[src/rtl/gpu_raster_if.sv]
// Command and framebuffer port bundle for the raster engine.
// Handshake: a command transfers on a rising edge where cmd_valid && cmd_ready;
// the master holds every cmd_* field stable while cmd_valid is high, and the
// engine latches all fields on the transfer edge, so they may change afterwards.
interface gpu_raster_if #(
    parameter int XW = 9,
    parameter int YW = 8,
    parameter int PW = 1
);
    logic          cmd_valid;
    logic          cmd_ready;
    logic [1:0]    cmd_op;
    logic [XW-1:0] X1;
    logic [XW-1:0] X2;
    logic [YW-1:0] Y1;
    logic [YW-1:0] Y2;
    logic [XW-1:0] SX;
    logic [YW-1:0] SY;
    logic [PW-1:0] fill_value;
    logic          busy;
    logic          done;
    logic          err;
    logic          rd_en;
    logic [XW-1:0] rd_x;
    logic [YW-1:0] rd_y;
    logic [PW-1:0] rd_data;
    logic          wr_en;
    logic [XW-1:0] wr_x;
    logic [YW-1:0] wr_y;
    logic [PW-1:0] wr_data;

    // Engine side.
    modport slave (
        input  cmd_valid, cmd_op, X1, X2, Y1, Y2, SX, SY, fill_value, rd_data,
        output cmd_ready, busy, done, err, rd_en, rd_x, rd_y, wr_en, wr_x, wr_y, wr_data
    );

    // Command source / framebuffer side.
    modport master (
        output cmd_valid, cmd_op, X1, X2, Y1, Y2, SX, SY, fill_value, rd_data,
        input  cmd_ready, busy, done, err, rd_en, rd_x, rd_y, wr_en, wr_x, wr_y, wr_data
    );
endinterface

[src/rtl/gpu_raster_engine.sv]
// Rectangle raster engine: solid fill, blit and XOR fill over a framebuffer
// with separate read and write pixel ports. One command at a time, pixels are
// visited row-major; blit/XOR do a strict read-then-write per pixel.
module gpu_raster_engine #(
    parameter int XW     = 9,
    parameter int YW     = 8,
    parameter int PW     = 1,
    parameter int RD_LAT = 1
) (
    input  logic               clk,
    input  logic               reset,
    gpu_raster_if.slave        bus,
    output logic [2:0]         dbg_state
);
    localparam logic [1:0] OP_FILL = 2'b00;
    localparam logic [1:0] OP_BLIT = 2'b01;
    localparam logic [1:0] OP_XOR  = 2'b10;
    localparam logic [1:0] OP_RSVD = 2'b11;
    localparam int         WCW     = $clog2(RD_LAT + 1);

    // Completion returns straight to IDLE with done registered, so the done
    // cycle is already an accepting cycle.
    typedef enum logic [2:0] {IDLE, CHECK, FILL, RD, WAIT, WR} state_t;

    state_t        state_q, state_d;
    logic          busy_q, busy_d, done_q, done_d, err_q, err_d;
    logic          rd_en_q, rd_en_d, wr_en_q, wr_en_d;
    logic [XW-1:0] rd_x_q, rd_x_d, wr_x_q, wr_x_d;
    logic [YW-1:0] rd_y_q, rd_y_d, wr_y_q, wr_y_d;
    logic [PW-1:0] wr_data_q, wr_data_d, fv_q, fv_d;
    logic [1:0]    op_q, op_d;
    logic [XW-1:0] x1_q, x1_d, x2_q, x2_d, sx0_q, sx0_d, cx_q, cx_d, sx_q, sx_d;
    logic [YW-1:0] y1_q, y1_d, y2_q, y2_d, sy0_q, sy0_d, cy_q, cy_d, sy_q, sy_d;
    logic [WCW-1:0] wcnt_q, wcnt_d;

    logic          last_x, last_pix, reject;
    logic [XW:0]   sx_end;
    logic [YW:0]   sy_end;
    logic [XW-1:0] nx, nsx;
    logic [YW-1:0] ny, nsy;

    assign bus.cmd_ready = (state_q == IDLE) && !reset;
    assign bus.busy      = busy_q;
    assign bus.done      = done_q;
    assign bus.err       = err_q;
    assign bus.rd_en     = rd_en_q;
    assign bus.rd_x      = rd_x_q;
    assign bus.rd_y      = rd_y_q;
    assign bus.wr_en     = wr_en_q;
    assign bus.wr_x      = wr_x_q;
    assign bus.wr_y      = wr_y_q;
    assign bus.wr_data   = wr_data_q;
    assign dbg_state     = state_q;

    // Next-state, scan stepping and validity checks; last-pixel tests compare
    // against X2/Y2 so a rectangle reaching the top coordinate still ends.
    always_comb begin
        state_d = state_q;   busy_d = busy_q;   done_d = 1'b0;   err_d = 1'b0;
        rd_en_d = 1'b0;      rd_x_d = rd_x_q;   rd_y_d = rd_y_q;
        wr_en_d = 1'b0;      wr_x_d = wr_x_q;   wr_y_d = wr_y_q; wr_data_d = wr_data_q;
        op_d = op_q;   fv_d = fv_q;   x1_d = x1_q;   x2_d = x2_q;   y1_d = y1_q;   y2_d = y2_q;
        sx0_d = sx0_q; sy0_d = sy0_q; cx_d = cx_q;   cy_d = cy_q;   sx_d = sx_q;   sy_d = sy_q;
        wcnt_d = wcnt_q;

        last_x   = (cx_q == x2_q);
        last_pix = last_x && (cy_q == y2_q);
        nx       = last_x ? x1_q : cx_q + 1'b1;
        ny       = last_x ? cy_q + 1'b1 : cy_q;
        nsx      = last_x ? sx0_q : sx_q + 1'b1;
        nsy      = last_x ? sy_q + 1'b1 : sy_q;
        sx_end   = {1'b0, sx0_q} + {1'b0, x2_q - x1_q};
        sy_end   = {1'b0, sy0_q} + {1'b0, y2_q - y1_q};
        reject   = (x1_q > x2_q) || (y1_q > y2_q) || (op_q == OP_RSVD) ||
                   ((op_q == OP_BLIT) && (sx_end[XW] || sy_end[YW]));

        case (state_q)
            IDLE: begin
                if (bus.cmd_valid && bus.cmd_ready) begin
                    op_d  = bus.cmd_op;  fv_d = bus.fill_value;
                    x1_d  = bus.X1;      x2_d = bus.X2;
                    y1_d  = bus.Y1;      y2_d = bus.Y2;
                    // XOR reads its own destination, so its source origin is X1/Y1.
                    sx0_d = (bus.cmd_op == OP_XOR) ? bus.X1 : bus.SX;
                    sy0_d = (bus.cmd_op == OP_XOR) ? bus.Y1 : bus.SY;
                    cx_d  = bus.X1;      cy_d = bus.Y1;
                    sx_d  = sx0_d;       sy_d = sy0_d;
                    busy_d  = 1'b1;
                    state_d = CHECK;
                end
            end
            CHECK: begin
                if (reject) begin
                    err_d = 1'b1;  busy_d = 1'b0;  state_d = IDLE;
                end else if (op_q == OP_FILL) begin
                    wr_en_d = 1'b1;  wr_x_d = cx_q;  wr_y_d = cy_q;  wr_data_d = fv_q;
                    state_d = FILL;
                end else begin
                    rd_en_d = 1'b1;  rd_x_d = sx_q;  rd_y_d = sy_q;
                    state_d = RD;
                end
            end
            FILL: begin
                if (last_pix) begin
                    done_d = 1'b1;  busy_d = 1'b0;  state_d = IDLE;
                end else begin
                    cx_d = nx;  cy_d = ny;
                    wr_en_d = 1'b1;  wr_x_d = nx;  wr_y_d = ny;
                end
            end
            RD: begin
                wcnt_d  = WCW'(1);
                state_d = WAIT;
            end
            WAIT: begin
                if (wcnt_q == WCW'(RD_LAT)) begin
                    wr_en_d   = 1'b1;  wr_x_d = cx_q;  wr_y_d = cy_q;
                    wr_data_d = (op_q == OP_XOR) ? (bus.rd_data ^ fv_q) : bus.rd_data;
                    state_d   = WR;
                end else begin
                    wcnt_d = wcnt_q + 1'b1;
                end
            end
            WR: begin
                if (last_pix) begin
                    done_d = 1'b1;  busy_d = 1'b0;  state_d = IDLE;
                end else begin
                    cx_d = nx;  cy_d = ny;  sx_d = nsx;  sy_d = nsy;
                    rd_en_d = 1'b1;  rd_x_d = nsx;  rd_y_d = nsy;
                    state_d = RD;
                end
            end
            default: state_d = IDLE;
        endcase
    end

    // State register; reset aborts any command with no done/err pulse.
    always_ff @(posedge clk) begin
        if (reset) begin
            state_q <= IDLE;  busy_q <= 1'b0;  done_q <= 1'b0;  err_q <= 1'b0;
            rd_en_q <= 1'b0;  rd_x_q <= '0;    rd_y_q <= '0;
            wr_en_q <= 1'b0;  wr_x_q <= '0;    wr_y_q <= '0;    wr_data_q <= '0;
            op_q <= '0;   fv_q <= '0;   x1_q <= '0;   x2_q <= '0;   y1_q <= '0;   y2_q <= '0;
            sx0_q <= '0;  sy0_q <= '0;  cx_q <= '0;   cy_q <= '0;   sx_q <= '0;   sy_q <= '0;
            wcnt_q <= '0;
        end else begin
            state_q <= state_d;  busy_q <= busy_d;  done_q <= done_d;  err_q <= err_d;
            rd_en_q <= rd_en_d;  rd_x_q <= rd_x_d;  rd_y_q <= rd_y_d;
            wr_en_q <= wr_en_d;  wr_x_q <= wr_x_d;  wr_y_q <= wr_y_d;  wr_data_q <= wr_data_d;
            op_q <= op_d;   fv_q <= fv_d;   x1_q <= x1_d;   x2_q <= x2_d;   y1_q <= y1_d;   y2_q <= y2_d;
            sx0_q <= sx0_d; sy0_q <= sy0_d; cx_q <= cx_d;   cy_q <= cy_d;   sx_q <= sx_d;   sy_q <= sy_d;
            wcnt_q <= wcnt_d;
        end
    end
endmodule
[src/flat_wrapper.sv]
// flat-port wrapper written by rule: the top's interface ports become plain ports
module gpu_raster_engine_flat 
#(
    parameter int XW     = 9,
    parameter int YW     = 8,
    parameter int PW     = 1,
    parameter int RD_LAT = 1
)
  (clk, reset, dbg_state, bus_cmd_valid, bus_cmd_op, bus_X1, bus_X2, bus_Y1, bus_Y2, bus_SX, bus_SY, bus_fill_value, bus_rd_data, bus_cmd_ready, bus_busy, bus_done, bus_err, bus_rd_en, bus_rd_x, bus_rd_y, bus_wr_en, bus_wr_x, bus_wr_y, bus_wr_data);
  gpu_raster_if #(.XW(XW), .YW(YW), .PW(PW)) bus_i ();
  input  logic clk;
  input  logic reset;
  output logic [2:0] dbg_state;
  input wire logic [$bits(bus_i.cmd_valid)-1:0] bus_cmd_valid;
  input wire logic [$bits(bus_i.cmd_op)-1:0] bus_cmd_op;
  input wire logic [$bits(bus_i.X1)-1:0] bus_X1;
  input wire logic [$bits(bus_i.X2)-1:0] bus_X2;
  input wire logic [$bits(bus_i.Y1)-1:0] bus_Y1;
  input wire logic [$bits(bus_i.Y2)-1:0] bus_Y2;
  input wire logic [$bits(bus_i.SX)-1:0] bus_SX;
  input wire logic [$bits(bus_i.SY)-1:0] bus_SY;
  input wire logic [$bits(bus_i.fill_value)-1:0] bus_fill_value;
  input wire logic [$bits(bus_i.rd_data)-1:0] bus_rd_data;
  output wire logic [$bits(bus_i.cmd_ready)-1:0] bus_cmd_ready;
  output wire logic [$bits(bus_i.busy)-1:0] bus_busy;
  output wire logic [$bits(bus_i.done)-1:0] bus_done;
  output wire logic [$bits(bus_i.err)-1:0] bus_err;
  output wire logic [$bits(bus_i.rd_en)-1:0] bus_rd_en;
  output wire logic [$bits(bus_i.rd_x)-1:0] bus_rd_x;
  output wire logic [$bits(bus_i.rd_y)-1:0] bus_rd_y;
  output wire logic [$bits(bus_i.wr_en)-1:0] bus_wr_en;
  output wire logic [$bits(bus_i.wr_x)-1:0] bus_wr_x;
  output wire logic [$bits(bus_i.wr_y)-1:0] bus_wr_y;
  output wire logic [$bits(bus_i.wr_data)-1:0] bus_wr_data;
  assign bus_i.cmd_valid = bus_cmd_valid;
  assign bus_i.cmd_op = bus_cmd_op;
  assign bus_i.X1 = bus_X1;
  assign bus_i.X2 = bus_X2;
  assign bus_i.Y1 = bus_Y1;
  assign bus_i.Y2 = bus_Y2;
  assign bus_i.SX = bus_SX;
  assign bus_i.SY = bus_SY;
  assign bus_i.fill_value = bus_fill_value;
  assign bus_i.rd_data = bus_rd_data;
  assign bus_cmd_ready = bus_i.cmd_ready;
  assign bus_busy = bus_i.busy;
  assign bus_done = bus_i.done;
  assign bus_err = bus_i.err;
  assign bus_rd_en = bus_i.rd_en;
  assign bus_rd_x = bus_i.rd_x;
  assign bus_rd_y = bus_i.rd_y;
  assign bus_wr_en = bus_i.wr_en;
  assign bus_wr_x = bus_i.wr_x;
  assign bus_wr_y = bus_i.wr_y;
  assign bus_wr_data = bus_i.wr_data;
  gpu_raster_engine #(.XW(XW), .YW(YW), .PW(PW), .RD_LAT(RD_LAT)) u_core (.clk(clk), .reset(reset), .bus(bus_i), .dbg_state(dbg_state));
endmodule
[config.mk]
export PLATFORM = asap7
export DESIGN_NAME = gpu_raster_engine_flat
export DESIGN_NICKNAME = d
export VERILOG_FILES = /design/src/rtl/gpu_raster_if.sv /design/src/rtl/gpu_raster_engine.sv /design/src/flat_wrapper.sv
export SDC_FILE = /design/constraint.sdc
export NUM_CORES = 1
export LEC_CHECK = 0
export BUFFER_PORTS_ARGS = -buffer_cell BUFx2_ASAP7_75t_R
export CAP_MARGIN = 40
export CORE_UTILIZATION = 43
export CORNER = TC
export DETAILED_ROUTE_END_ITERATION = 10
export GPL_TIMING_DRIVEN = 1
export PLACE_DENSITY = 0.66
export SLEW_MARGIN = 10
export SYNTH_ARGS = -nofsm -noshare
export SYNTH_HDL_FRONTEND = slang
export SYNTH_SLANG_ARGS = --single-unit
[constraint.sdc]
# times in ps, capacitances in fF
create_clock -name clk -period 480 [get_ports clk]
set_input_delay 96 -clock clk [delete_from_list [all_inputs] [get_ports clk]]
set_output_delay 96 -clock clk [all_outputs]
set_load 1 [all_outputs]
[asap7_excerpts/config.mk]
# Excerpt of asap7/config.mk
# The design's config.mk overrides what is set with ?=.
export DONT_USE_CELLS          = *x1p*_ASAP7* *xp*_ASAP7*
export DONT_USE_CELLS          += SDF* ICG*
export IO_PLACER_H             ?= M4
export IO_PLACER_V             ?= M5
export MIN_ROUTING_LAYER       ?= M2
export MIN_CLK_ROUTING_LAYER   ?= M4
export MAX_ROUTING_LAYER       ?= M7
[asap7_excerpts/tech.lef]
# Excerpt of asap7/lef/asap7_tech_1x_201209.lef
LAYER M1
  TYPE ROUTING ;
  DIRECTION VERTICAL ;
  PITCH 0.036 ;
  WIDTH 0.018 ;
END M1
LAYER M2
  TYPE ROUTING ;
  DIRECTION HORIZONTAL ;
  WIDTH 0.018 ;
  PITCH 0.045 0.036 ;
END M2
LAYER M3
  TYPE ROUTING ;
  DIRECTION VERTICAL ;
  PITCH 0.036 ;
  WIDTH 0.018 ;
END M3
LAYER M4
  TYPE ROUTING ;
  DIRECTION HORIZONTAL ;
  PITCH 0.048 ;
  WIDTH 0.024 ;
END M4
LAYER M5
  TYPE ROUTING ;
  DIRECTION VERTICAL ;
  PITCH 0.048 ;
  WIDTH 0.024 ;
END M5
LAYER M6
  TYPE ROUTING ;
  DIRECTION HORIZONTAL ;
  PITCH 0.064 ;
  WIDTH 0.032 ;
END M6
LAYER M7
  TYPE ROUTING ;
  DIRECTION VERTICAL ;
  PITCH 0.064 ;
  WIDTH 0.032 ;
  TYPE ROUTING ;
  DIRECTION VERTICAL ;
END M7
# Excerpt of asap7/lef/asap7sc7p5t_28_R_1x_220121a.lef
SITE asap7sc7p5t
  CLASS CORE ;
  SIZE 0.054 BY 0.270 ;
END asap7sc7p5t
[asap7_excerpts/setRC.tcl]
# Excerpt of asap7/setRC.tcl
# Resistance in kohm and capacitance in fF, per um of wire. Final timing uses extracted values instead.
set_layer_rc -layer M2 -resistance 4.62311E-02 -capacitance 1.84542E-01
set_layer_rc -layer M3 -resistance 3.63251E-02 -capacitance 1.53955E-01
set_layer_rc -layer M4 -resistance 2.03083E-02 -capacitance 1.89434E-01
set_layer_rc -layer M5 -resistance 1.93005E-02 -capacitance 1.71593E-01
set_layer_rc -layer M6 -resistance 1.18619E-02 -capacitance 1.76146E-01
set_layer_rc -layer M7 -resistance 1.25311E-02 -capacitance 1.47030E-01
set_wire_rc -signal -resistance 3.23151E-02 -capacitance 1.73323E-01
set_wire_rc -clock -resistance 5.13971E-02 -capacitance 1.44549E-01
[asap7_excerpts/cells.lib]
/* An excerpt, not the whole library; the values are those that the flow read. Cells: for some kinds
   of gate, the type with the most instances after synthesis (run 1). It also covers part of the
   worst setup path after layout (run 1). Delay tables are given for some arcs of that path. Of an
   arc's conditions, only those that set its delay on the path are kept. All files have the units
   and conditions of the first. Other cells, attributes and tables are omitted. */
/* asap7/lib/NLDM/asap7sc7p5t_AO_RVT_TT_nldm_211120.lib.gz */
library (asap7sc7p5t_AO_RVT_TT_nldm_211120) {
  delay_model : table_lookup;
  capacitive_load_unit (1,ff);
  leakage_power_unit : "1pW";
  time_unit : "1ps";
  voltage_unit : "1V";
  nom_temperature : 25;
  nom_voltage : 0.7;
  operating_conditions (PVT_0P7V_25C) {
    process : 1;
    temperature : 25;
    voltage : 0.7;
  }
  lu_table_template (delay_template_7x7_x1) {
    variable_1 : input_net_transition;
    variable_2 : total_output_net_capacitance;
  }
  cell (AO21x1_ASAP7_75t_R) {
    area : 0.08748;
    leakage_power () {
      value : 121.333;
    }
    pin (Y) {
      direction : output;
      function : "(A1 * A2) + (B)";
      max_capacitance : 46.08;
      timing () {
        related_pin : "A1";
        timing_sense : positive_unate;
        timing_type : combinational;
        cell_fall (delay_template_7x7_x1) {
          index_1 ("5, 10, 20, 40, 80, 160, 320");
          index_2 ("0.72, 1.44, 2.88, 5.76, 11.52, 23.04, 46.08");
          values ( \
            "19.7031, 22.7409, 27.9998, 37.6705, 56.4655, 93.8288, 168.438", \
            "21.1685, 24.2102, 29.479, 39.152, 57.9507, 95.3155, 169.927", \
            "24.4273, 27.4572, 32.7291, 42.4191, 61.2048, 98.5724, 173.187", \
            "29.9196, 33.0527, 38.3962, 48.1216, 66.9248, 104.294, 178.916", \
            "37.4254, 40.6912, 46.1233, 55.9614, 74.99, 112.415, 187.007", \
            "47.9508, 51.4268, 57.055, 66.9553, 86.0345, 123.617, 198.318", \
            "62.997, 66.9094, 72.9047, 83.1086, 101.932, 139.464, 214.216" \
          );
        }
      }
    }
    pin (A1) {
      direction : input;
      capacitance : 0.556025;
    }
    pin (A2) {
      direction : input;
      capacitance : 0.57002;
    }
    pin (B) {
      direction : input;
      capacitance : 0.570737;
    }
  }
}
/* asap7/lib/NLDM/asap7sc7p5t_INVBUF_RVT_TT_nldm_220122.lib.gz */
library (asap7sc7p5t_INVBUF_RVT_TT_nldm_211120) {
  lu_table_template (delay_template_7x7_x1) {
    variable_1 : input_net_transition;
    variable_2 : total_output_net_capacitance;
  }
  cell (INVx1_ASAP7_75t_R) {
    area : 0.04374;
    leakage_power () {
      value : 51.1588;
    }
    pin (Y) {
      direction : output;
      function : "!A";
      max_capacitance : 46.08;
      timing () {
        related_pin : "A";
        timing_sense : negative_unate;
        timing_type : combinational;
        cell_rise (delay_template_7x7_x1) {
          index_1 ("5, 10, 20, 40, 80, 160, 320");
          index_2 ("0.72, 1.44, 2.88, 5.76, 11.52, 23.04, 46.08");
          values ( \
            "6.90715, 9.84125, 15.5755, 26.9756, 49.6911, 95.0852, 185.841", \
            "8.69936, 11.6159, 17.3129, 28.738, 51.4415, 96.774, 187.526", \
            "11.5932, 15.2686, 21.1646, 32.4575, 55.0418, 100.506, 191.151", \
            "15.6899, 20.6986, 28.2361, 39.9619, 62.513, 107.798, 198.791", \
            "21.0838, 28.1233, 38.7407, 54.3196, 77.9532, 123.03, 213.516", \
            "28.5652, 38.3047, 53.061, 74.7708, 106.1, 154.007, 243.749", \
            "38.8422, 52.0426, 72.259, 102.852, 146.785, 210.057, 305.864" \
          );
        }
      }
    }
    pin (A) {
      direction : input;
      capacitance : 0.619928;
    }
  }
}
/* asap7/lib/NLDM/asap7sc7p5t_OA_RVT_TT_nldm_211120.lib.gz */
library (asap7sc7p5t_OA_RVT_TT_nldm_211120) {
  lu_table_template (delay_template_7x7_x1) {
    variable_1 : input_net_transition;
    variable_2 : total_output_net_capacitance;
  }
  cell (OA211x2_ASAP7_75t_R) {
    area : 0.11664;
    pin (Y) {
      direction : output;
      function : "(A1 * B * C) + (A2 * B * C)";
      max_capacitance : 92.16;
      timing () {
        related_pin : "B";
        timing_sense : positive_unate;
        timing_type : combinational;
        when : "(A1 * A2 * C)";
        cell_fall (delay_template_7x7_x1) {
          index_1 ("5, 10, 20, 40, 80, 160, 320");
          index_2 ("1.44, 2.88, 5.76, 11.52, 23.04, 46.08, 92.16");
          values ( \
            "35.09, 39.0991, 45.5272, 56.2338, 75.6081, 113.393, 188.486", \
            "36.8354, 40.8781, 47.2683, 57.9714, 77.4708, 115.231, 190.341", \
            "40.1358, 44.159, 50.5925, 61.3056, 80.8182, 118.601, 193.693", \
            "47.7278, 51.6978, 58.1822, 68.9126, 88.4301, 126.244, 201.343", \
            "61.6576, 65.7377, 72.195, 82.9658, 102.491, 140.269, 215.308", \
            "82.877, 87.5061, 94.5731, 105.796, 125.486, 163.275, 238.28", \
            "113.474, 118.779, 126.622, 138.773, 158.961, 196.839, 271.905" \
          );
        }
      }
    }
    pin (A1) {
      direction : input;
      capacitance : 0.488092;
    }
    pin (A2) {
      direction : input;
      capacitance : 0.516908;
    }
    pin (B) {
      direction : input;
      capacitance : 0.393812;
    }
    pin (C) {
      direction : input;
      capacitance : 0.404454;
    }
  }
  cell (OA21x2_ASAP7_75t_R) {
    area : 0.10206;
    leakage_power () {
      value : 177.822;
    }
    pin (Y) {
      direction : output;
      function : "(A1 * B) + (A2 * B)";
      max_capacitance : 92.16;
    }
    pin (A1) {
      direction : input;
      capacitance : 0.554684;
    }
    pin (A2) {
      direction : input;
      capacitance : 0.584891;
    }
    pin (B) {
      direction : input;
      capacitance : 0.572654;
    }
  }
}
/* asap7/lib/NLDM/asap7sc7p5t_SEQ_RVT_TT_nldm_220123.lib */
library (asap7sc7p5t_SEQ_RVT_TT_nldm_220123) {
  cell (DFFHQNx1_ASAP7_75t_R) {
    area : 0.2916;
    leakage_power () {
      value : 229.737;
    }
    pin (QN) {
      direction : output;
      function : "IQN";
      max_capacitance : 46.08;
    }
    pin (CLK) {
      direction : input;
      capacitance : 0.474736;
    }
    pin (D) {
      direction : input;
      capacitance : 0.558822;
    }
    ff (IQN,IQNN) {
      clocked_on : "CLK";
      next_state : "!D";
    }
  }
}
/* asap7/lib/NLDM/asap7sc7p5t_SIMPLE_RVT_TT_nldm_211120.lib.gz */
library (asap7sc7p5t_SIMPLE_RVT_TT_nldm_211120) {
  cell (AND3x1_ASAP7_75t_R) {
    area : 0.08748;
    leakage_power () {
      value : 100.76;
    }
    pin (Y) {
      direction : output;
      function : "(A * B * C)";
      max_capacitance : 46.08;
    }
    pin (A) {
      direction : input;
      capacitance : 0.589755;
    }
    pin (B) {
      direction : input;
      capacitance : 0.553015;
    }
    pin (C) {
      direction : input;
      capacitance : 0.55229;
    }
  }
}
Word-level counts from Yosys, hierarchy flattened:

Index checks and enable logic that the tools add are counted.

* bits in registers: 132
* latch bits: 0
* memory bits (writable): 0
* memory bits (read-only): 0
* input port bits: 58
* output and inout bits: 44
* word-level logic and storage cells: 149
* memories kept: 0

* add/subtract/negate cells: 9
* multipliers: 0
* divide/modulo/power cells: 0
* $lt $le $gt $ge: 2
* eq/ne operators: 22
* shift operators: 0
* mux-type cells: 60
* bitwise operators: 3
* reductions and logical operators: 29

Operator list (count)
* $mux W9: 12
* $mux W8: 12
* $pmux W9 S2: 3
* $pmux W8 S2: 3
* $pmux W9 S3: 1
* $pmux W8 S3: 1
* $add A9 B1 Y9 const B: 2
* $pmux W3 S6: 1
* $mux W1: 17
* $add A8 B1 Y8 const B: 2
* $mux W3: 4
* $ne A2 B2 Y1 const B: 6
* $reduce_and A4 Y1: 3
* $add A9 B9 Y10: 1
* $ne A2 B1 Y1 const B: 5
* $reduce_bool A2 Y1: 5
* $add A8 B8 Y9: 1
* $eq A9 B9 Y1: 1
* $gt A9 B9 Y1: 1
* $reduce_and A3 Y1: 3
* $sub A9 B9 Y9: 1
* $eq A8 B8 Y1: 1
* $gt A8 B8 Y1: 1
* $sub A8 B8 Y8: 1
* other kinds (20): 37

Depth between registers and ports, before layout:

Gate-level depths: netlist (run 1).

* depth after elaboration: 7
* gate-level depth with buffers: 15
* mapped depth without buffers: 13

Worst setup path after synthesis (run 1):

OpenSTA, ideal clock, no wires.

* path kind: register to register
* start: reg u_core.x1_q[0]
* end: reg u_core.rd_y_q[0], in the netlist u_core.bus.rd_y[0]
* setup time: 20.7 ps
* arrival time: 445.7 ps
* required time: 459.3 ps
* setup slack: 13.6 ps
* cell stages (with the launch flop): 16
* buffers on the path: 2
* cells stage by stage: DFFHQNx1 INVx1 AND2x2 FAx1 MAJx2 OA211x2 OR3x1 AO21x1 AND3x1 OA211x2 OR3x1 OA21x2 BUFx6f BUFx12f OR4x1 OAI21x1

* cells in the longest elaborated chain, start to end: 7
* elaborated cells on any way between the ends: 10

RTL lines
* from (decl): line gpu_raster_engine.sv:32 `logic [XW-1:0] x1_q, x1_d, x2_q, x2_d, sx0_q, sx0_d, cx_q, cx_d, sx_q, sx_d;`
* from (signal assigned): line gpu_raster_engine.sv:142 `op_q <= '0; fv_q <= '0; x1_q <= '0; x2_q <= '0; y1_q <= '0; y2_q <= '0;`
* from (signal assigned): line gpu_raster_engine.sv:149 `op_q <= op_d; fv_q <= fv_d; x1_q <= x1_d; x2_q <= x2_d; y1_q <= y1_d; y2_q <= y2_d;`
* $sub A9 B9 Y9: line gpu_raster_engine.sv:71 `sx_end = {1'b0, sx0_q} + {1'b0, x2_q - x1_q};`
* $add A9 B9 Y10: line gpu_raster_engine.sv:71
* $logic_or A1 B1 Y1: line gpu_raster_engine.sv:74 `((op_q == OP_BLIT) && (sx_end[XW] || sy_end[YW]));`
* $logic_and A1 B1 Y1: line gpu_raster_engine.sv:74
* $logic_or A1 B1 Y1 *: line gpu_raster_engine.sv:73 `reject = (x1_q > x2_q) || (y1_q > y2_q) || (op_q == OP_RSVD) ||`
* $ne A2 B2 Y1 (no source line) *
* $reduce_and A4 Y1 (no source line) *
* to (signal assigned): line gpu_raster_engine.sv:147 `rd_en_q <= rd_en_d; rd_x_q <= rd_x_d; rd_y_q <= rd_y_d;`
* to (decl): line gpu_raster_engine.sv:29 `logic [YW-1:0] rd_y_q, rd_y_d, wr_y_q, wr_y_d;`

Every way passes the cells marked *; elsewhere a longest branch is shown, timed or not.
A chain may end at the register's enable or synchronous reset.

Worst setup path after layout (run 1):

* start: reg u_core.x1_q[0]
* end: reg u_core.rd_y_q[2], in the netlist u_core.bus.rd_y[2]

Same word-level chain as after synthesis.

Cells and area after synthesis (run 1), for the excerpt's cell types:

Cells by type
* DFFHQNx1: count 132, area of all instances 38.491 µm²
* AO21x1: count 109, area of all instances 9.535 µm²
* INVx1: count 104, area of all instances 4.549 µm²
* AND3x1: count 97, area of all instances 8.486 µm²
* OA21x2: count 61, area of all instances 6.226 µm²
* OA211x2: count 43, area of all instances 5.016 µm²
* other types (37): count 468, area of all instances 51.467 µm²
* total: count 1014, area of all instances 123.770 µm²

Slew, load and delay along the final worst setup path (run 1):

Extracted parasitics: loads include the wires, and delays are computed at the effective capacitance, not at the whole load.

* path kind: register to register
* launch clock arrival: 82.3 ps

Arc by arc
* DFFHQNx1: pins CLK -> QN, edge in and out rise -> fall, wire delay to the input 0.0 ps, input slew 14.2 ps, fanout 2, load capacitance 1.30 fF, arc delay 52.7 ps, output arrival 135.0 ps
* INVx1: pins A -> Y, edge in and out fall -> rise, wire delay to the input 0.0 ps, input slew 23.6 ps, fanout 3, load capacitance 1.63 fF, arc delay 17.0 ps, output arrival 152.0 ps
* AND2x2: pins A -> Y, edge in and out rise -> rise, wire delay to the input 0.1 ps, input slew 20.3 ps, fanout 1, load capacitance 1.56 fF, arc delay 23.5 ps, output arrival 175.6 ps
* FAx1: pins CI -> CON, edge in and out rise -> fall, wire delay to the input 0.1 ps, input slew 12.5 ps, fanout 2, load capacitance 1.97 fF, arc delay 23.9 ps, output arrival 199.6 ps
* MAJx2: pins B -> Y, edge in and out fall -> fall, wire delay to the input 0.1 ps, input slew 43.1 ps, fanout 3, load capacitance 2.05 fF, arc delay 41.4 ps, output arrival 241.1 ps
* OA211x2: pins A1 -> Y, edge in and out fall -> fall, wire delay to the input 0.2 ps, input slew 15.1 ps, fanout 2, load capacitance 1.97 fF, arc delay 35.5 ps, output arrival 276.9 ps
* OR3x1: pins A -> Y, edge in and out fall -> fall, wire delay to the input 0.1 ps, input slew 17.4 ps, fanout 2, load capacitance 2.05 fF, arc delay 34.9 ps, output arrival 311.9 ps
* AO21x1: pins A1 -> Y, edge in and out fall -> fall, wire delay to the input 0.1 ps, input slew 21.3 ps, fanout 2, load capacitance 2.01 fF, arc delay 29.8 ps, output arrival 341.8 ps
* AND3x1: pins B -> Y, edge in and out fall -> fall, wire delay to the input 0.2 ps, input slew 19.0 ps, fanout 1, load capacitance 0.47 fF, arc delay 18.5 ps, output arrival 360.6 ps
* OA211x2: pins B -> Y, edge in and out fall -> fall, wire delay to the input 0.0 ps, input slew 7.0 ps, fanout 2, load capacitance 1.56 fF, arc delay 36.0 ps, output arrival 396.7 ps
* OR3x1: pins A -> Y, edge in and out fall -> fall, wire delay to the input 0.3 ps, input slew 15.9 ps, fanout 1, load capacitance 0.69 fF, arc delay 28.3 ps, output arrival 425.2 ps
* OA21x2: pins A2 -> Y, edge in and out fall -> fall, wire delay to the input 0.1 ps, input slew 11.7 ps, fanout 4, load capacitance 5.34 fF, arc delay 33.5 ps, output arrival 458.8 ps
* BUFx6f: pins A -> Y, edge in and out fall -> fall, wire delay to the input 1.0 ps, input slew 25.8 ps, fanout 16, load capacitance 11.45 fF, arc delay 28.0 ps, output arrival 487.7 ps
* OA211x2: pins A2 -> Y, edge in and out fall -> fall, wire delay to the input 1.4 ps, input slew 19.9 ps, fanout 1, load capacitance 0.82 fF, arc delay 34.0 ps, output arrival 523.1 ps
* AO21x2: pins B -> Y, edge in and out fall -> fall, wire delay to the input 0.1 ps, input slew 14.9 ps, fanout 1, load capacitance 0.62 fF, arc delay 25.9 ps, output arrival 549.1 ps

* arrival time: 549.2 ps
* required time: 557.1 ps
* setup slack: 8.0 ps

==> results of run 1 <==
[kinds of logic after synthesis]
group	count (synthesis)	share of synthesized area, %
buffers and inverters	172	8.140
flip-flops	132	31.10
AO/OA/AOI/OAI	315	28.18
AND/OR/NAND/NOR	322	23.25
adder cells (fa/ha/maj)	11	1.284
XOR/XNOR	62	8.046
[worst paths after layout]
check,from,endpoint,slack [ps]
worst max-delay path,u_core.x1_q[0]$_SDFFE_PP0P_,u_core.bus.rd_y[2]$_SDFFE_PP0P_,8
worst min-delay path,bus_Y2[2],u_core.y2_q[2]$_SDFFE_PP0P_,31
worst max register to register,u_core.x1_q[0]$_SDFFE_PP0P_,u_core.bus.rd_y[2]$_SDFFE_PP0P_,8
worst min register to register,u_core.wcnt_q$_SDFFE_PP0P_,u_core.wcnt_q$_SDFFE_PP0P_,58
[cell usage in the layout, fill, tap and decap left out, types with 11 or more instances in the layout]
cell type | Yosys | routed
AND2x2 | 37 | 37
AND3x1 | 97 | 97
AO21x1 | 109 | 109
AO22x1 | 18 | 18
AOI211x1 | 11 | 11
AOI21x1 | 11 | 11
BUFx10 | 0 | 18
BUFx2 | 59 | 103
BUFx3 | 4 | 38
DFFHQNx1 | 132 | 132
INVx1 | 104 | 103
NAND2x1 | 58 | 58
NOR2x1 | 43 | 43
OA211x2 | 43 | 43
OA21x2 | 61 | 61
OAI21x1 | 25 | 25
OR2x2 | 31 | 31
OR3x1 | 39 | 39
XNOR2x2 | 46 | 46
XOR2x2 | 15 | 15
[sequential cells by signal, summed over array words and instances, names as in the netlist, 3 cells and up]
register	count
u_core.cx_q	9
u_core.bus.wr_y	8
u_core.sx0_q	9
u_core.y1_q	8
u_core.x2_q	9
u_core.dbg_state	3
u_core.y2_q	8
u_core.x1_q	9
u_core.bus.rd_x	9
u_core.bus.wr_x	9
u_core.sy_q	8
u_core.sx_q	9
u_core.sy0_q	8
u_core.bus.rd_y	8
u_core.cy_q	8
[stage by stage]
step / setup slack [ps] / setup TNS (ps) / cells / total power [mW] / area (um2)
floorplan: 13.63 / 0 / 1014 / 0.9668 / 123.8
global placement: 12.37 / 0 / 1206 / 1.039 / 132.4
detailed placement: 8.281 / 0 / 1209 / 1.044 / 133.4
finish: 7.982 / 0 / 1245 / 1.421 / 139.7
CTS: 8.022 / 0 / 1241 / 1.421 / 139.4
global route: -4.309 / -23.07 / 1245 / 1.464 / 139.7
[layout make-up]
type | count | area, um2
inverter | 104 | 4.564
sequential | 132 | 38.49
clock buffer | 25 | 5.351
clock inverter | 7 | 0.6124
multi-input combinational | 710 | 75.20
fill | 1504 | 143.2
timing repair buffer | 143 | 11.91
tap | 124 | 3.616
[metal layers]
metal	part of all wire, %	vias to the layer above	wire length, um	global-route usage [%]
M7	0	-	0	0
M6	0	0	0	0
M5	1.8	0	51	1.912
M4	7.4	69	211	2.024
M3	50	464	1432	19.81
M2	40	5181	1144	22.49
M1	-	3675	-	-
[critical path: stages (launching register included)]
cell and delay [ps]:
DFFHQNx1 53, INVx1 17, AND2x2 24, FAx1 24
MAJx2 41, OA211x2 35, OR3x1 35, AO21x1 30
AND3x1 18, OA211x2 36, OR3x1 28, OA21x2 34
BUFx6f 28, OA211x2 34, AO21x2 26
[power by group through the flow]
| stage | Clock (mW) | Combinational, mW | Sequential (mW) |
|---|---|---|---|
| CTS | 0.384 | 0.572 | 0.464 |
| finish | 0.382 | 0.575 | 0.464 |
| global placement | 0 | 0.564 | 0.475 |
| floorplan | 0 | 0.501 | 0.466 |
| global route | 0.395 | 0.601 | 0.467 |
| detailed placement | 0 | 0.570 | 0.474 |
==> reports/summary.txt, run 1 <==
Synthesis-to-layout area growth = 12.91%
Syn_nets = 1074
Clock Root Buffer = BUFx4
Cell Area, Synth = 123.8 um2
Yosys warns = 1
Synth area leaders = DFFHQNx1 31%, AO21x1 7.7%, AND3x1 6.9%, XNOR2x2 6.0%, OA21x2 5.0%
Routability Congestion = 0.5621
First-pass GRT wire length = 4.418 mm
Util after Layout = 49.39%
Slew headroom = 40.86%
Max clock buf depth = 2
Post-detail-place hpwl = 2.132 mm
Initial Util = 43.74%
Unrepaired setup endpoints after global routing = yes
Tcrit/Tclk final = 98.34%
Logic pwr share = 40.5%
Total number of vias = 9389
Cell variety after synth = 43
Post-DR wirelength/cell = 2.280 um
Diode count = 0
Status = finished clean
CP Data Arrival Time = 549 ps
Die X = 18.97 um
Fin Clk Skew = 6.053 ps
Worst vdd ir = 3.689 mV
Ys async rst share = 0%
Post-route ant nets = 0
DR iter-0 viols = 211
Number of H-tree levels = 4
Final #Nets = 1168
WP data required = 557 ps
Top Ports = 102
Vias in the first global route = 8620
DRC viols = 0
Crit-path max FO = 16
Internal power = 949.4 uW
CTS tree = done
Max Slew Vio Count = 0
Sequential share of the synthesized area = 31.10%
Rows = 62
PwrDens = 10170 nW/um2
#FFs+latches synth = 132
Slew at the pin with the worst max-slew slack = 189.3 ps
Worst setup EP type = flip-flop
Final worst path period need = 472.0 ps
Post-synth top flop = DFFHQNx1
Switching pwr = 472.0 uW
Top cells by count, synth = 132 x DFFHQNx1, 109 x AO21x1, 104 x INVx1
Share of post-route cells with drive strength above 1 = 38.72%
Post-CTS Setup Inserts = 0
Hold Path Stages = 2
Switch share = 33.20%
Total clock sinks = 132
Startpoint Class = flip-flop
Fmax achieved = 2119 MHz
Cell taking the most area after synthesis = DFFHQNx1
CTS Buf Count = 17
Hold_buf cts = 0
Area share of the largest cell type after synthesis = 31.10%
Hold Path Class = in -> reg
Max cap viols = 0
Clock share of power = 26.9%
GRT overflow = 0
PortBufs = 101
Avg Inst Size Synth = 0.1221 um2
Clock transition at path regs = 17 ps
Post-CTS Resized = 0
Cells on worst reg2reg path = 14
Final WL = 2.839 mm
Lkg Pwr = 132.3 nW
Endpoints failing setup = 0
Count leader, synth = DFFHQNx1
Die Span Y = 18.97 um
Endpoints failing hold = 0
Clock latency on the worst-skew pair = 85 ps
Drt pass-1 iters = 4
Core Area = 282.9 um2
Synth Instances = 1014
Worst Hold Slack = 31.40 ps
Kind of critical path = reg -> reg
Sequential share of power = 32.6%
Vias per cell = 7.541
Largest net degree at the start of global routing = 52
GRT Util Overall = 9.558%
Die Area = 359.7 um2
Note: power is estimated with default switching activity, not from simulation.
==> run 2, diff against run 1 <==
- CORE_ASPECT_RATIO: unset -> 1.1
- PLACE_DENSITY: 0.66 -> 0.65
- clock period: 480 -> 420 ps (I/O delays scaled with it)
==> run 2 against run 1 <==
Against the previous run:
- clock skew up 4.4 ps
- via count is 5.8% higher
- critical path depth did not move
- critical endpoint is now u_core.bus.rd_y[0]$_SDFFE_PP0P_
- the flow now finishes with violations (setup timing)
- highest routed layer unchanged
- count of clock-buffer cells in the layout is 3 higher
- register-to-register slack lost 47 ps
- power is 25% higher
- clock power grew 36%
==> reports/summary.txt, run 2 (same netlist as run 1, synthesis figures left out) <==
Initial Util = 43.68% (-0.065 points)
Clock latency on the worst-skew pair = 90 ps (+5 ps)
Rows = 65 (+4.8%)
Failing checks = setup timing
GRT Util Overall = 10.28% (+0.73 points)
Vias per cell = 7.443 (-1.3%)
Endpoints failing setup = 40 (+40)
Fin Clk Skew = 10.45 ps (+4.400 ps)
FILL cells = 1553 (+3.3%)
Share of post-route cells with drive strength above 1 = 43.44% (+4.7 points)
Final worst path period need = 459.2 ps (-12.81 ps)
Max cap viols = 0 (unchanged)
Worst setup margin = -39.21 ps (-47.19 ps)
Max clock buf depth = 2 (unchanged)
Diode count = 0 (unchanged)
Crit-path max FO = 4 (-12)
CP cell instances = INVx1, AND2x2, FAx1, MAJx2, OA211x2, OR3x1, AO21x1, AND3x1, OA211x2, OR3x1, OA21x2, BUFx3, OR4x1, OAI21x1
Post-route ant nets = 0 (unchanged)
Clock transition at path regs = 17 ps (about the same)
Commonest non-fill, non-tap cells in the layout = 132 x DFFHQNx1, 109 x AO21x1, 109 x BUFx3, 103 x BUFx2, 102 x INVx1
Global-route layer with the greatest usage = M2
Worst setup EP type = flip-flop
Post-DR wirelength/cell = 2.250 um (-1.3%)
Vias in the first global route = 9172 (+6.4%)
M4 WL = 239 um (+13%)
CTS Buf Count = 17 (unchanged)
Final WL = 3.001 mm (+5.7%)
Largest net degree at the start of global routing = 91 (+75%)
WL M3 = 1.542 mm (+7.7%)
Slew headroom = 54.34% (+13 points)
GRT M3 Usage = 21.75% (+1.9 points)
Core Area = 283.4 um2 (+0.15%)
Kind of critical path = reg -> reg
Util after Layout = 52.64% (+3.3 points)
Fmax achieved = 2178 MHz (+2.8%)
Drt pass-1 iters = 4 (unchanged)
Most common cell after layout, fill and taps aside = DFFHQNx1
Pre-CTS setup slack = -36.69 ps (-44.97 ps)
Startpoint Class = flip-flop
Post-detail-place hpwl = 2.244 mm (+5.3%)
GRT overflow = 0 (unchanged)
PwrDens = 11920 nW/um2 (+17%)
Clock Root Buffer = BUFx4
Top Ports = 102 (unchanged)
Number of H-tree levels = 4 (unchanged)
DR iter-0 viols = 221 (+4.7%)
Synthesis-to-layout area growth = 20.52%
CTS tree = done
Max Slew Vio Count = 0 (unchanged)
PortBufs = 101 (unchanged)
Endpoints failing hold = 0 (unchanged)
Placed cell area = 140.5 um2 (+5.3%)
Worst vdd ir = 4.301 mV (+17%)
Routability Congestion = 0.5679 (+1.0%)
Die Span Y = 19.79 um (+4.4%)
M2 usage = 23.44% (+0.95 points)
Die Area = 359.8 um2 (about the same)
Crit path buf inv count = 2 (unchanged)
Top delay family on crit path = simple AND/OR/NAND/NOR gates
Wl on M2 = 1.153 mm (+0.79%)
Crit path max-delay cell type = DFFHQNx1
Setup TNS = -1116 ps (-1116 ps)
Slew at the pin with the worst max-slew slack = 146.1 ps (-43.13 ps)
Tcrit/Tclk final = 109.3% (+11 points)
Die X = 18.18 um (-4.2%)
Final #Nets = 1252 (+7.2%)
Total number of vias = 9929 (+5.8%)
CP Data Arrival Time = 531 ps (-18 ps)
WP data required = 492 ps (-65 ps)
Pwr Total = 1.778 mW (+25%)
First-pass GRT wire length = 4.681 mm (+6.0%)
CP max stage delay = 54 ps (about the same)
Unrepaired setup endpoints after global routing = yes
M4 Usage GRT = 2.362% (+0.34 points)
DRC viols = 0 (unchanged)
Status = finished, violations left
Lkg Pwr = 149.8 nW (+13%)
Post-route cell area = 149.2 um2 (+6.7%)
Hold Path Class = in -> reg
Total clock sinks = 132 (unchanged)
==> run 2: cell types whose count changed in the layout (fill, tap and decap cells not counted), moves of 3 or more <==
cell	change
BUFx3	+71
NAND2x2	+4
BUFx6f	+11
INVx3	-3
NAND2x1	-3
==> run 2: path summary, 6_finish.rpt <==
kind / start / to / slack [ps] / cells past startpoint
setup / recovery: u_core.x1_q[0]$_SDFFE_PP0P_ / u_core.bus.rd_y[0]$_SDFFE_PP0P_ / -39 / 14
hold / removal: bus_X2[4] / u_core.x2_q[4]$_SDFFE_PP0P_ / 15 / 2
setup reg to reg: u_core.x1_q[0]$_SDFFE_PP0P_ / u_core.bus.rd_y[0]$_SDFFE_PP0P_ / -39 / 14
hold reg to reg: u_core.bus.wr_x[1]$_SDFFE_PP0P_ / u_core.bus.wr_x[1]$_SDFFE_PP0P_ / 59 / 1
==> run 2: timing repair <==
action | CTS | global route
setup buffers | 4 | 5
pin swaps | 27 | 12
gates resized for setup | 9 | 3
hold buffers | 0 | 0
setup endpoints to repair | 39 | 48
gates cloned | 2 | 1
==> run 2: cell type report <==
cell class                 instances  area (um2)  share of cell area [%]
tap                              130       3.791                   2.541
multi-input combinational        711       75.66                   50.72
sequential                       132       38.49                   25.80
timing repair buffer             226       19.48                   13.06
clock inverter                     3      0.2916                  0.1955
inverter                         104       4.578                   3.069
clock buffer                      28       6.882                   4.613
==> run 2: metal layers <==
metal	vias up	share of wire [%]
M7	-	0
M6	0	0
M5	0	2.2
M4	74	8.0
M3	537	51
M2	5475	38
M1	3843	-
==> run 2: per-stage QoR <==
| step | cells | hold slack, ps |
|---|---|---|
| after floorplan | 1014 | 55.37 |
| after global placement | 1289 | 59.33 |
| after detailed placement | 1291 | 57.93 |
| after CTS | 1328 | 14.81 |
| after global routing | 1334 | 7.512 |
| final | 1334 | 14.54 |
==> run 2: report_power, final <==
| group | switching [mW] | internal (mW) | leakage (nW) |
|---|---|---|---|
| clock network | 0.163 | 0.355 | 11.0 |
| logic | 0.340 | 0.395 | 109 |
| registers | 0.0553 | 0.469 | 29.5 |
| total | 0.559 | 1.22 | 150 |
==> run 3, diff against run 2 <==
- CTS_BUF_LIST: unset -> BUFx16f_ASAP7_75t_R
==> run 3 against run 2 <==
Against the previous run:
- the run still ends with setup timing unresolved
- combinational power about the same
- cell area increased by 0.49%
- first-iteration DRC count decreased by 25%
- global-route usage about the same
- final cell count about the same
- fmax decreased by 0.10%
- worst setup slack got worse by 0.48 ps
- critical endpoint unchanged
- largest power group unchanged
==> reports/summary.txt, run 3 (same netlist as run 1, synthesis figures left out) <==
Fin Clk Skew = 7.220 ps (-3.233 ps)
Failing checks = setup timing
Worst min-delay path startpoint = bus_X2[4]
Die Area = 359.8 um2 (unchanged)
Cells on worst reg2reg path = 13 (-1)
Clock Root Buffer = BUFx16f
Crit-path max FO = 4 (unchanged)
Number of H-tree levels = 4 (unchanged)
Commonest non-fill, non-tap cells in the layout = 132 x DFFHQNx1, 109 x AO21x1, 108 x BUFx3, 104 x INVx1, 102 x BUFx2
Core Area = 283.4 um2 (unchanged)
Share of post-route cells with drive strength above 1 = 43.23% (-0.21 points)
Initial Util = 43.68% (unchanged)
Max cap viols = 0 (unchanged)
Top Ports = 102 (unchanged)
Endpoints failing hold = 0 (unchanged)
Pwr Total = 1.829 mW (+2.9%)
Synthesis-to-layout area growth = 21.11%
Die X = 18.18 um (unchanged)
Rows = 65 (unchanged)
PwrDens = 12200 nW/um2 (+2.4%)
Total clock sinks = 132 (unchanged)
Register area = 38.49 um2 (unchanged)
Critical Path End = u_core.bus.rd_y[0]$_SDFFE_PP0P_
DRC viols = 0 (unchanged)
Most common cell after layout, fill and taps aside = DFFHQNx1
Final worst path period need = 459.7 ps (+0.4769 ps)
CTS tree = done
First-pass GRT wire length = 4.693 mm (+0.26%)
Post-route ant nets = 0 (unchanged)
GRT overflow = 0 (unchanged)
Pre-CTS setup slack = -36.69 ps (unchanged)
Vias per cell = 7.373 (-0.94%)
Die Span Y = 19.79 um (unchanged)
FILL cells = 1556 (+0.19%)
Tcrit/Tclk final = 109.4% (+0.11 points)
FF-to-FF setup slack = -40 ps (about the same)
Worst vdd ir = 6.138 mV (+43%)
DR iter-0 viols = 166 (-25%)
Hold Path Class = in -> reg
Kind of critical path = reg -> reg
GRT Util Overall = 10.30% (+0.017 points)
Diode count = 0 (unchanged)
Slew at the pin with the worst max-slew slack = 145.7 ps (-0.4500 ps)
Largest net degree at the start of global routing = 91 (unchanged)
WP data required = 465 ps (-27 ps)
Routability Congestion = 0.5679 (unchanged)
Multi-input logic area = 75.71 um2 (about the same)
CP Data Arrival Time = 505 ps (-26 ps)
Fmax achieved = 2175 MHz (-0.10%)
Unrepaired setup endpoints after global routing = yes
Post-DR wirelength/cell = 2.253 um (+0.14%)
PortBufs = 101 (unchanged)
Clock latency on the worst-skew pair = 62 ps (-28 ps)
Final WL = 3.003 mm (about the same)
Status = finished, violations left
Launch point of the critical path = u_core.x1_q[1]$_SDFFE_PP0P_
Max Slew Vio Count = 0 (unchanged)
Final #Nets = 1251 (-0.080%)
Slew headroom = 54.48% (+0.14 points)
Post-detail-place hpwl = 2.244 mm (unchanged)
Clock transition at path regs = 13 ps (-4 ps)
R2r endpoint = u_core.bus.rd_y[0]$_SDFFE_PP0P_
Startpoint Class = flip-flop
Worst setup EP type = flip-flop
RR Startpoint = u_core.x1_q[1]$_SDFFE_PP0P_
Lkg Pwr = 151.1 nW (+0.84%)
Vias in the first global route = 9167 (-0.055%)
Worst setup margin = -39.68 ps (-0.4769 ps)
Drt pass-1 iters = 4 (unchanged)
CTS Buf Count = 17 (unchanged)
Endpoints failing setup = 40 (unchanged)
Util after Layout = 52.90% (+0.26 points)
Total number of vias = 9828 (-1.0%)
Max clock buf depth = 2 (unchanged)
Hold_buf cts = 0 (unchanged)
Worst Hold Slack = 43.39 ps (+28.85 ps)
-- run 3: cell count changes in the layout (fill, tap and decap cells not counted), moves of 2 or more --
| cell | previous run | this run |
|---|---|---|
| BUFx10 | 20 | 0 |
| INVx1 | 102 | 104 |
| BUFx16f | 2 | 25 |
| INVx2 | 2 | 5 |
| BUFx24 | 6 | 0 |
-- run 3: how the worst min path moves through the flow --
stage | endpoint | slack [ps] | cells past startpoint
3_3_place_gp | u_core.bus.wr_x[1]$_SDFFE_PP0P_ | 59 | 1
3_5_place_dp | u_core.bus.wr_x[0]$_SDFFE_PP0P_ | 58 | 1
4_1_cts | u_core.y2_q[7]$_SDFFE_PP0P_ | 41 | 2
5_1_grt | u_core.y2_q[2]$_SDFFE_PP0P_ | 42 | 2
2_1_floorplan | u_core.wcnt_q$_SDFFE_PP0P_ | 55 | 1
6_report | u_core.x2_q[4]$_SDFFE_PP0P_ | 43 | 2
-- run 3: worst max-delay path: stages (launching register included) --
cell and delay, ps:
DFFHQNx1 52, INVx1 28, FAx1 31, MAJx2 36, OA211x2 35, OR3x1 34, AO21x1 28, AND3x1 18
OA211x2 38, OR3x1 29, OA21x2 35, BUFx3 26, OR4x1 41, OAI21x1 10
-- run 3: per-stage QoR --
step / cell area [um2] / TNS [ps] / cells
2_1_floorplan: 124.1 / -795.5 / 1014
3_3_place_gp: 139.9 / -753.6 / 1289
5_1_grt: 149.9 / -1551 / 1333
6_report: 149.9 / -1059 / 1333
4_1_cts: 149.3 / -900.3 / 1328
3_5_place_dp: 140.5 / -956.5 / 1291
-- run 3: repair_timing --
action,in CTS,in global routing
setup buffers,4,4
endpoints found under the setup margin,39,47
cloned,2,1
pin swaps,27,16
hold endpoints to repair,0,0
resized for setup,9,3
-- run 3: metal layers --
layer | global-route usage, % | wire, um | up-vias
M3 | 21.75 | 1537 | 480
M7 | 0 | 0 | -
M6 | 0 | 0 | 0
M4 | 2.417 | 227 | 71
M2 | 23.74 | 1177 | 5436
M5 | 1.855 | 60 | 0
M1 | - | - | 3841
-- run 3: report_power, final --
part           switching [mW]  internal (mW)
Sequential             0.0552          0.472
Clock                   0.186          0.379
Combinational           0.340          0.397
Total                   0.582           1.25
-- run 3: area by class of cell --
cell class	count	share of cell area (%)
well taps	130	2.529
clock inverters	8	0.3793
repair buffers	225	12.94
multi-input cells	711	50.51
clock buffers	23	4.922
inverters	104	3.044
flip-flops and latches	132	25.68
